$ cat src/rtl/deserializer_flex.sv
// deserializer_flex: multi-lane serial-to-parallel converter.
// Collects LANES bits per accepted beat into a DATA_BUS_WIDTH-bit word.
// The bit order is set by MSB_FIRST. data_last_i can close a partial word early,
// and deser_data_cnt_o reports how many bits of that word are valid.
// Both sides use ready/valid, and the output side has a single word register.
// Optional feature macro: DESER_FLEX_ERR_EN adds a sticky err_o flag. The flag
// records that a beat was offered while the converter was stalled.
module deserializer_flex #(
   parameter int DATA_BUS_WIDTH = 16,
   parameter int LANES          = 1,
   parameter int MSB_FIRST      = 1,
   localparam int BEATS         = DATA_BUS_WIDTH / LANES,
   localparam int CNT_W         = $clog2(DATA_BUS_WIDTH + 1)
) (
   input  logic                      clk_i,
   input  logic                      arst_n_i,
   input  logic [LANES-1:0]          data_i,
   input  logic                      data_val_i,
   input  logic                      data_last_i,
   output logic                      data_ready_o,
   output logic [DATA_BUS_WIDTH-1:0] deser_data_o,
   output logic [CNT_W-1:0]          deser_data_cnt_o,
   output logic                      deser_data_val_o,
   input  logic                      deser_data_ready_i
`ifdef DESER_FLEX_ERR_EN
   ,
   output logic                      err_o
`endif
);

   localparam int BCNT_W = (BEATS > 1) ? $clog2(BEATS) : 1;
   localparam logic [BCNT_W-1:0] LAST_BEAT = BCNT_W'(BEATS - 1);
   localparam logic [CNT_W-1:0]  LANES_C   = CNT_W'(LANES);
   localparam logic [CNT_W-1:0]  CNT_ONE   = CNT_W'(1'b1);

   logic [DATA_BUS_WIDTH-1:0] r_acc;
   logic [BCNT_W-1:0]         r_beat_cnt;
   logic [DATA_BUS_WIDTH-1:0] r_out_data;
   logic [CNT_W-1:0]          r_out_cnt;
   logic                      r_out_val;

   logic                      w_ready;
   logic                      w_accept;
   logic                      w_close;
   logic [DATA_BUS_WIDTH-1:0] w_merged;
   logic [CNT_W-1:0]          w_close_cnt;

   // A beat can enter whenever the output slot is empty or is being drained this cycle.
   assign w_ready  = !r_out_val || deser_data_ready_i;
   assign w_accept = data_val_i && w_ready;
   assign w_close  = w_accept && ((r_beat_cnt == LAST_BEAT) || data_last_i);

   // Place the current beat into its slot. Every other slot keeps its accumulator value.
   for (genvar g = 0; g < BEATS; g++) begin : g_slot
      localparam int POS = (MSB_FIRST != 0) ? (DATA_BUS_WIDTH - (g + 1) * LANES) : (g * LANES);
      assign w_merged[POS +: LANES] = (r_beat_cnt == BCNT_W'(g)) ? data_i : r_acc[POS +: LANES];
   end

   assign w_close_cnt = (CNT_W'(r_beat_cnt) + CNT_ONE) * LANES_C;

   // Accumulator and beat position. Both are cleared on close and frozen while stalled.
   always_ff @(posedge clk_i or negedge arst_n_i) begin
      if (!arst_n_i) begin
         r_acc      <= {DATA_BUS_WIDTH{1'b0}};
         r_beat_cnt <= {BCNT_W{1'b0}};
      end else if (w_close) begin
         r_acc      <= {DATA_BUS_WIDTH{1'b0}};
         r_beat_cnt <= {BCNT_W{1'b0}};
      end else if (w_accept) begin
         r_acc      <= w_merged;
         r_beat_cnt <= r_beat_cnt + BCNT_W'(1'b1);
      end else begin
         r_acc      <= r_acc;
         r_beat_cnt <= r_beat_cnt;
      end
   end

   // Output word register. A close in the same cycle as a drain takes priority.
   always_ff @(posedge clk_i or negedge arst_n_i) begin
      if (!arst_n_i) begin
         r_out_data <= {DATA_BUS_WIDTH{1'b0}};
         r_out_cnt  <= {CNT_W{1'b0}};
         r_out_val  <= 1'b0;
      end else if (w_close) begin
         r_out_data <= w_merged;
         r_out_cnt  <= w_close_cnt;
         r_out_val  <= 1'b1;
      end else if (r_out_val && deser_data_ready_i) begin
         r_out_data <= r_out_data;
         r_out_cnt  <= r_out_cnt;
         r_out_val  <= 1'b0;
      end else begin
         r_out_data <= r_out_data;
         r_out_cnt  <= r_out_cnt;
         r_out_val  <= r_out_val;
      end
   end

   assign data_ready_o     = w_ready;
   assign deser_data_o     = r_out_data;
   assign deser_data_cnt_o = r_out_cnt;
   assign deser_data_val_o = r_out_val;

`ifdef DESER_FLEX_ERR_EN
   logic r_err;

   // Sticky flag: a beat was offered while the output slot was blocked.
   always_ff @(posedge clk_i or negedge arst_n_i) begin
      if (!arst_n_i) begin
         r_err <= 1'b0;
      end else begin
         r_err <= r_err || (data_val_i && !w_ready);
      end
   end

   assign err_o = r_err;
`endif

endmodule

$ cat config.mk
export PLATFORM = ihp-sg13g2
export DESIGN_NAME = deserializer_flex
export DESIGN_NICKNAME = d
export VERILOG_FILES = /design/src/rtl/deserializer_flex.sv
export SDC_FILE = /design/constraint.sdc
export NUM_CORES = 1
export LEC_CHECK = 0
export BUFFER_PORTS_ARGS = -buffer_cell sg13g2_buf_2
export CELL_PAD_IN_SITES_DETAIL_PLACEMENT = 2
export CELL_PAD_IN_SITES_GLOBAL_PLACEMENT = 2
export CORE_ASPECT_RATIO = 1.1
export CORE_UTILIZATION = 32
export DETAILED_ROUTE_END_ITERATION = 8
export GPL_ROUTABILITY_DRIVEN = 0
export GPL_TIMING_DRIVEN = 0
export PLACE_DENSITY = 0.63
export SLEW_MARGIN = 20
export SYNTH_ARGS = -nofsm -noshare
export SYNTH_HDL_FRONTEND = slang
export SYNTH_SLANG_ARGS = --single-unit
export TNS_END_PERCENT = 1
$ cat constraint.sdc
create_clock -name clk_i -period 3 [get_ports clk_i]
set_input_delay 0.15 -clock clk_i [delete_from_list [all_inputs] [get_ports clk_i]]
set_output_delay 0.15 -clock clk_i [all_outputs]
set_load 0.01 [all_outputs]
==> reports/metrics.cfg, run 1 <==
[cts]
clock_latency_ns = 0.24
clockBufferDepth = 2
post-cts-setup-buffer-count = 0
ctsResizeCount = 0
cts_sinks = 42
clk_pin_slew_worst_paths_ns = 0.05
cts_tree = built
cts_buffers = 9
htree_levels = 3
hold_buffers = 0
clockRootBuffer = buf_4

[timing]
fmax_mhz = 689.9
maxSlewViolCount = 0
slew_headroom = 0.8534
tns_ns = 0
rsz0062_at_grt = false
worst_pin_slew_ns = 0.3677
setup_viol_count_final = 0
final.min_clock_period_ns = 1.450
finalHoldViolations = 0
period_share = 0.4832
setup_ws_ns = 1.550
drv_fanout = 0
fin_worst_skew_ns = 0.007246

[detailed_routing]
vias_per_cell = 6.309
wl_um = 8262
wire_per_inst_um = 30.71
metal2_length_um = 4407
via_count = 1697
route.metal4.wl_um = 34
drt_iter0_drc = 89
drc = 0
route.metal3.wl_um = 3820
ant_nets = 0
dr.pass1.iters = 4

[flow_run]
maxCapViolations = 0

[worst_setup_path]
cp_max_fo = 8
reg2reg_depth = 8
crit_arrival_ns = 1.57
start_kind = register
critPathCaptureType = register
crit_type = reg -> reg
rrSetupSlack_ns = 1.55
r2r-end = r_acc[8]
worstPathRequired_ns = 3.12
r2r-start = r_beat_cnt[1]

[floorplanning]
rows = 30
io_pins = 29
die_x_um = 139.8
coreArea_um2 = 11810
fp.dieH_um = 150.3
die_area_um2 = 21020
start_util = 0.3275
tap_cells = 0

[cells_and_area]
seq_area_um2 = 2058
synthToLayoutAreaGrowth_pct = 13.98
instances_no_fill = 269
diodes = 0
nets = 271
nFillCells = 813
drive_gt1_frac = 0.1784
multi_input_area_um2 = 1609
post-route-util = 0.3733

[place]
dpl.hpwl_um = 6160
dp_cells = 254
port_buffers = 28
place_ws_ns = 1.532

[global_routing]
gr-total-overflow = 0
antenna_found_initial = 0
grt_pass1_wl_um = 13000
grt_max_degree = 9
grt_pass1_vias = 1943
track_usage = 0.05849

[worst_hold_path]
hold_start = data_val_i
worstHoldEndpoint = deser_data_val_o
hold_class = in -> reg
hold_depth = 3

[synthesis]
ys_seq_area_frac = 0.5319
synthSimpleGateAreaFrac = 0.1689
ys_seq_elements = 42
synth_comb_area_leader = simple AND/OR/NAND/NOR gates
avgSynthCellArea_um2 = 18.51
synth_mux_area_frac = 0.08912
synthXorXnorAreaFrac = 0.007505
ys_types = 26
ys_warn_count = 1
synth_compound_area_frac = 0.1506
netlist_area_um2 = 3868
netlist_instances = 209
syn-num-nets = 215

[pwr]
leakage_nw = 474.7
peakVddDrop_mv = 1.900
powerDensity_nw_per_um2 = 286.6

[outcome]
status = complete, no violations

Yosys cell counts:
library cell / n / area (um^2)
and4_1: 4 / 58.06
buf_2: 2 / 18.14
buf_8: 5 / 117.9
nor2b_1: 2 / 18.14
xor2_1: 1 / 14.52
and3_1: 9 / 114.3
nor2b_2: 2 / 25.40
or2_1: 3 / 27.22
buf_1: 6 / 43.55
a22oi_1: 1 / 10.85
mux2_1: 19 / 344.7
nand2_2: 2 / 21.77
nand3b_1: 1 / 12.70
nor2_1: 4 / 29.03
nand4_1: 1 / 10.89
inv_1: 4 / 21.77
a21o_1: 15 / 190.5
and2_1: 4 / 36.29
o21ai_1: 25 / 226.8
nand2_1: 30 / 217.7
xnor2_1: 1 / 14.52
nand3_1: 6 / 54.43
a21oi_1: 17 / 154.2
nor3_1: 1 / 9.072
nand2b_1: 2 / 18.14
dfrbpq_1: 42 / 2058
cell families (layout without fill, tap and decap cells):
logic type / count (synthesis) / in the layout
and+or+nand+nor: 71 / 71
AOI/OAI and AO/OA: 58 / 58
DFF: 42 / 42
muxes: 19 / 19
buffers and inverters: 17 / 77
xor gates and xnor gates: 2 / 2
state kept, by name, indices dropped and copies added (netlist names):
name / flops
deser_data_o: 16
deser_data_val_o: 1
r_acc: 16
deser_data_cnt_o: 5
r_beat_cnt: 4
cell type report:
class	count	share of cell area
Clock inverter	6	0.007407
Inverter	4	0.004938
Buffer	13	0.04074
Timing Repair Buffer	45	0.08560
Sequential cell	42	0.4667
Clock buffer	9	0.02963
Multi-Input combinational cell	150	0.3650
cells in the final DEF, fill, tap and decap left out, types with 2 or more instances in the layout:
| cell | count |
|---|---|
| o21ai_1 | 25 |
| nor2_1 | 4 |
| a21oi_1 | 17 |
| nor2b_2 | 2 |
| nand2b_1 | 2 |
| mux2_1 | 19 |
| nor2b_1 | 2 |
| and2_1 | 4 |
| buf_8 | 5 |
| or2_1 | 3 |
| inv_1 | 10 |
| buf_1 | 23 |
| buf_2 | 30 |
| nand2_1 | 30 |
| nand2_2 | 2 |
| dfrbpq_1 | 42 |
| and3_1 | 9 |
| and4_1 | 4 |
| buf_4 | 9 |
| nand3_1 | 6 |
| a21o_1 | 15 |
critical path, cell delays in order, from the launching register on:
cell and delay (ns):
dfrbpq_1 0.20, buf_8 0.08, nand4_1 0.29, nand2_2 0.15
or2_1 0.10, buf_2 0.12, buf_8 0.10, buf_1 0.19
o21ai_1 0.10
worst max path at each step:
stage                   from             endpoint  cells after the start
2_1_floorplan  r_beat_cnt[1]  deser_data_cnt_o[0]                      6
3_3_place_gp   r_beat_cnt[1]            r_acc[13]                      7
3_5_place_dp   r_beat_cnt[1]             r_acc[8]                      8
4_1_cts        r_beat_cnt[1]             r_acc[8]                      8
5_1_grt        r_beat_cnt[1]             r_acc[8]                      8
6_report       r_beat_cnt[1]             r_acc[8]                      8
metal layers:
metal / GRT usage / vias to the layer above / share of wire
Metal5: 0 / - / 0
Metal4: 0 / 0 / 0.0041
Metal3: 0.09439 / 5 / 0.46
Metal2: 0.1463 / 815 / 0.53
Metal1: - / 877 / -
report_power, final:
part           internal (mW)  total (mW)  switching, mW
combinational         0.0794       0.173         0.0940
sequential             0.815       0.830         0.0144
clock                  0.116       0.261          0.144
total                   1.01        1.26          0.252
stage by stage:
step	cell area, um^2	hold WS, ns	power (mW)
2_1_floorplan	3868	0.2470	0.9449
3_3_place_gp	4122	0.2641	1.007
3_5_place_dp	4246	0.2654	1.019
4_1_cts	4409	0.09847	1.276
5_1_grt	4409	0.08286	1.319
6_report	4409	0.1043	1.264
Note: power is estimated with default switching activity, not from simulation.
==> inputs of run 2 (changes only) <==
--- a/config.mk
+++ b/config.mk
@@ -5,6 +5,7 @@
 export SDC_FILE = /design/constraint.sdc
 export NUM_CORES = 1
 export LEC_CHECK = 0
+export ABC_AREA = 1
 export BUFFER_PORTS_ARGS = -buffer_cell sg13g2_buf_2
 export CELL_PAD_IN_SITES_DETAIL_PLACEMENT = 2
 export CELL_PAD_IN_SITES_GLOBAL_PLACEMENT = 2
@@ -13,7 +14,7 @@
 export DETAILED_ROUTE_END_ITERATION = 8
 export GPL_ROUTABILITY_DRIVEN = 0
 export GPL_TIMING_DRIVEN = 0
-export PLACE_DENSITY = 0.63
+export PLACE_DENSITY = 0.68
 export SLEW_MARGIN = 20
 export SYNTH_ARGS = -nofsm -noshare
 export SYNTH_HDL_FRONTEND = slang
==> constraint.sdc (replaced) <==
create_clock -name clk_i -period 1.48 [get_ports clk_i]
set_input_delay 0.074 -clock clk_i [delete_from_list [all_inputs] [get_ports clk_i]]
set_output_delay 0.074 -clock clk_i [all_outputs]
set_load 0.01 [all_outputs]
==> reports/metrics.cfg, run 2 <==
[outcome]
status = complete, no violations

[detailed_routing]
via_count = 1815  ; +7.0%
wire_per_inst_um = 25.35  ; -17%
drt_iter0_drc = 54  ; -39%
wl_um = 8340  ; +0.94%
route.metal4.wl_um = 24  ; -29%
route.metal3.wl_um = 3828  ; +0.21%
vias_per_cell = 5.517  ; -13%
ant_nets = 0  ; unchanged
metal2_length_um = 4487  ; +1.8%
drc = 0  ; unchanged
dr.pass1.iters = 4  ; unchanged

[synthesis]
synth_comb_area_leader = simple AND/OR/NAND/NOR gates
syn-num-nets = 273  ; +27%
synth_compound_area_frac = 0.004751  ; -0.1458
avgSynthCellArea_um2 = 14.30  ; -23%
ys_types = 19  ; -27%
synth_commonest_cells = nand2_1, dfrbpq_1, nand3_1
synth_mux_area_frac = 0  ; -0.08912
synthSimpleGateAreaFrac = 0.4057  ; +0.2368
ys_seq_area_frac = 0.5387  ; +0.006817
synth_flop_cell = dfrbpq_1
ys_seq_elements = 42  ; unchanged
ys_warn_count = 1  ; unchanged
synth.top_cell.area_share = 0.5387  ; +0.006817
synth.most_common_cell = nand2_1
netlist_instances = 267  ; +28%
netlist_area_um2 = 3819  ; -1.3%
synth_top_cell_by_area = dfrbpq_1
synthTopCellsByArea = dfrbpq_1, nand2_1, nand3_1
synthXorXnorAreaFrac = 0.007601  ; +0.00009619

[floorplanning]
die_x_um = 139.2  ; -0.48%
fp.dieH_um = 149.6  ; -0.49%
rows = 29  ; -3.3%
tap_cells = 0  ; unchanged
die_area_um2 = 20820  ; -0.96%
io_pins = 29  ; unchanged
start_util = 0.3360  ; +0.008551
coreArea_um2 = 11370  ; -3.8%

[cells_and_area]
layout_commonest_cell = nand2_1
multi_input_area_um2 = 1597  ; -0.79%
nFillCells = 831  ; +2.2%
final_cell_mix = nand2_1, dfrbpq_1, buf_2
drive_gt1_frac = 0.1611  ; -0.01734
diodes = 0  ; unchanged
post-route-util = 0.3849  ; +0.01163
synthToLayoutAreaGrowth_pct = 14.54
seq_area_um2 = 2058  ; unchanged
nets = 331  ; +22%

[flow_run]
maxCapViolations = 0  ; unchanged

[worst_setup_path]
cp_max_fo = 8  ; unchanged
r2r-end = deser_data_o[4]
crit_type = reg -> reg
reg2reg_depth = 8  ; unchanged
cp.buffers_inverters = 2  ; -2
r2r-start = r_beat_cnt[2]
start_kind = register
path_cells = nand2_1 -> nor2_2 -> nor2b_1 -> nor2b_2 -> buf_8 -> buf_1 -> nand2_1 -> nand2_1
critPathCaptureType = register
slowest_stage = dfrbpq_1
cp_top_family = simple AND/OR/NAND/NOR gates
crit_arrival_ns = 1.40  ; -0.17 ns
worstPathRequired_ns = 1.60  ; -1.52 ns
critPathLaunch = r_beat_cnt[2]
crit_path_frequent_cell = nand2_1
rrSetupSlack_ns = 0.20  ; -1.35 ns
cpPeakStageDelay_ns = 0.27  ; -0.02 ns

[cts]
clockBufferDepth = 2  ; unchanged
ctsResizeCount = 0  ; unchanged
cts_buffers = 9  ; unchanged
cts_sinks = 42  ; unchanged
hold_buffers = 0  ; unchanged
clock_latency_ns = 0.23  ; about the same
cts_tree = built
clk_pin_slew_worst_paths_ns = 0.05  ; about the same
post-cts-setup-buffer-count = 0  ; unchanged
htree_levels = 3  ; unchanged
clockRootBuffer = buf_4

[place]
port_buffers = 28  ; unchanged
dpl.hpwl_um = 6385  ; +3.6%

[timing]
finalHoldViolations = 0  ; unchanged
final.min_clock_period_ns = 1.284  ; -0.1651 ns
maxSlewViolCount = 0  ; unchanged
fmax_mhz = 778.5  ; +13%
setup_viol_count_final = 0  ; unchanged
rsz0062_at_grt = false
hold-worst-slack_ns = 0.07060  ; -0.03373 ns
period_share = 0.8679  ; +0.3847
fin_worst_skew_ns = 0.005016  ; -0.002230 ns
slew_headroom = 0.9029  ; +0.04952
tns_ns = 0  ; unchanged
drv_fanout = 0  ; unchanged
worst_pin_slew_ns = 0.2435  ; -0.1242 ns

[global_routing]
grt_pass1_wl_um = 13330  ; +2.5%
antenna_found_initial = 0  ; unchanged
grt_pass1_vias = 2047  ; +5.4%
gr-total-overflow = 0  ; unchanged
grt_max_degree = 9  ; unchanged
track_usage = 0.05918  ; +0.0006877

[worst_hold_path]
hold_start = deser_data_ready_i
worstHoldEndpoint = deser_data_val_o
hold_depth = 4  ; +1
hold_class = in -> reg

[pwr]
leakage_nw = 435.5  ; -8.3%
peakVddDrop_mv = 4.535  ; +140%
powerDensity_nw_per_um2 = 556.6  ; +94%

==> run 2: cell count changes after synthesis, moves of 15 or more <==
cell     previous run  this run
a21o_1             15         0
a21oi_1            17         1
mux2_1             19         0
nand2_1            30       172
o21ai_1            25         1
==> run 2: worst reg2reg max path, delay by kind of cell, from the launching register on <==
family | cells | stage delay (ns)
flops | 1 | 0.27
buf+inv | 2 | 0.29
simple gates | 6 | 0.61
==> run 2: cells by family after synthesis <==
logic type,Yosys count
xor+xnor,2
buf+inv,18
simple gates,203
flops,42
compound gates,2
==> run 2: stage by stage <==
stage / power, mW / cells / setup slack [ns] / area, um^2
floorplan: 1.808 / 267 / 0.5922 / 3819
CTS: 2.467 / 329 / 0.1646 / 4375
global route: 2.544 / 329 / 0.05549 / 4375
finish: 2.435 / 329 / 0.1955 / 4375
detailed placement: 1.938 / 314 / 0.1936 / 4211
global placement: 1.915 / 295 / 0.4395 / 4073
==> run 2: area by class of cell <==
| type | instances | share of cell area |
|---|---|---|
| Sequential cell | 42 | 0.4703 |
| Multi-Input combinational cell | 207 | 0.3650 |
| Timing Repair Buffer | 47 | 0.08959 |
| Clock buffer | 9 | 0.02986 |
| Buffer | 9 | 0.02655 |
| Inverter | 9 | 0.01120 |
| Clock inverter | 6 | 0.007466 |
==> run 2: routing by layer <==
metal   vias up  part of all wire  track usage
Metal2      832              0.54       0.1505
Metal1      969                 -            -
Metal5        -                 0            0
Metal4        0            0.0029            0
Metal3       14              0.46      0.09372
==> run 2: worst max path at each step <==
stage	end	slack, ns	depth (start not counted)
6_report	deser_data_o[4]	0.20	8
5_1_grt	deser_data_cnt_o[3]	0.06	8
4_1_cts	deser_data_cnt_o[3]	0.16	8
3_5_place_dp	deser_data_o[4]	0.19	8
3_3_place_gp	deser_data_cnt_o[1]	0.44	6
2_1_floorplan	deser_data_o[0]	0.59	7
==> run 2: power breakdown <==
group          total, mW  switching [mW]  internal [mW]
Combinational      0.254           0.163         0.0907
Clock              0.525           0.289          0.236
Sequential          1.66          0.0302           1.63
Total               2.43           0.482           1.95
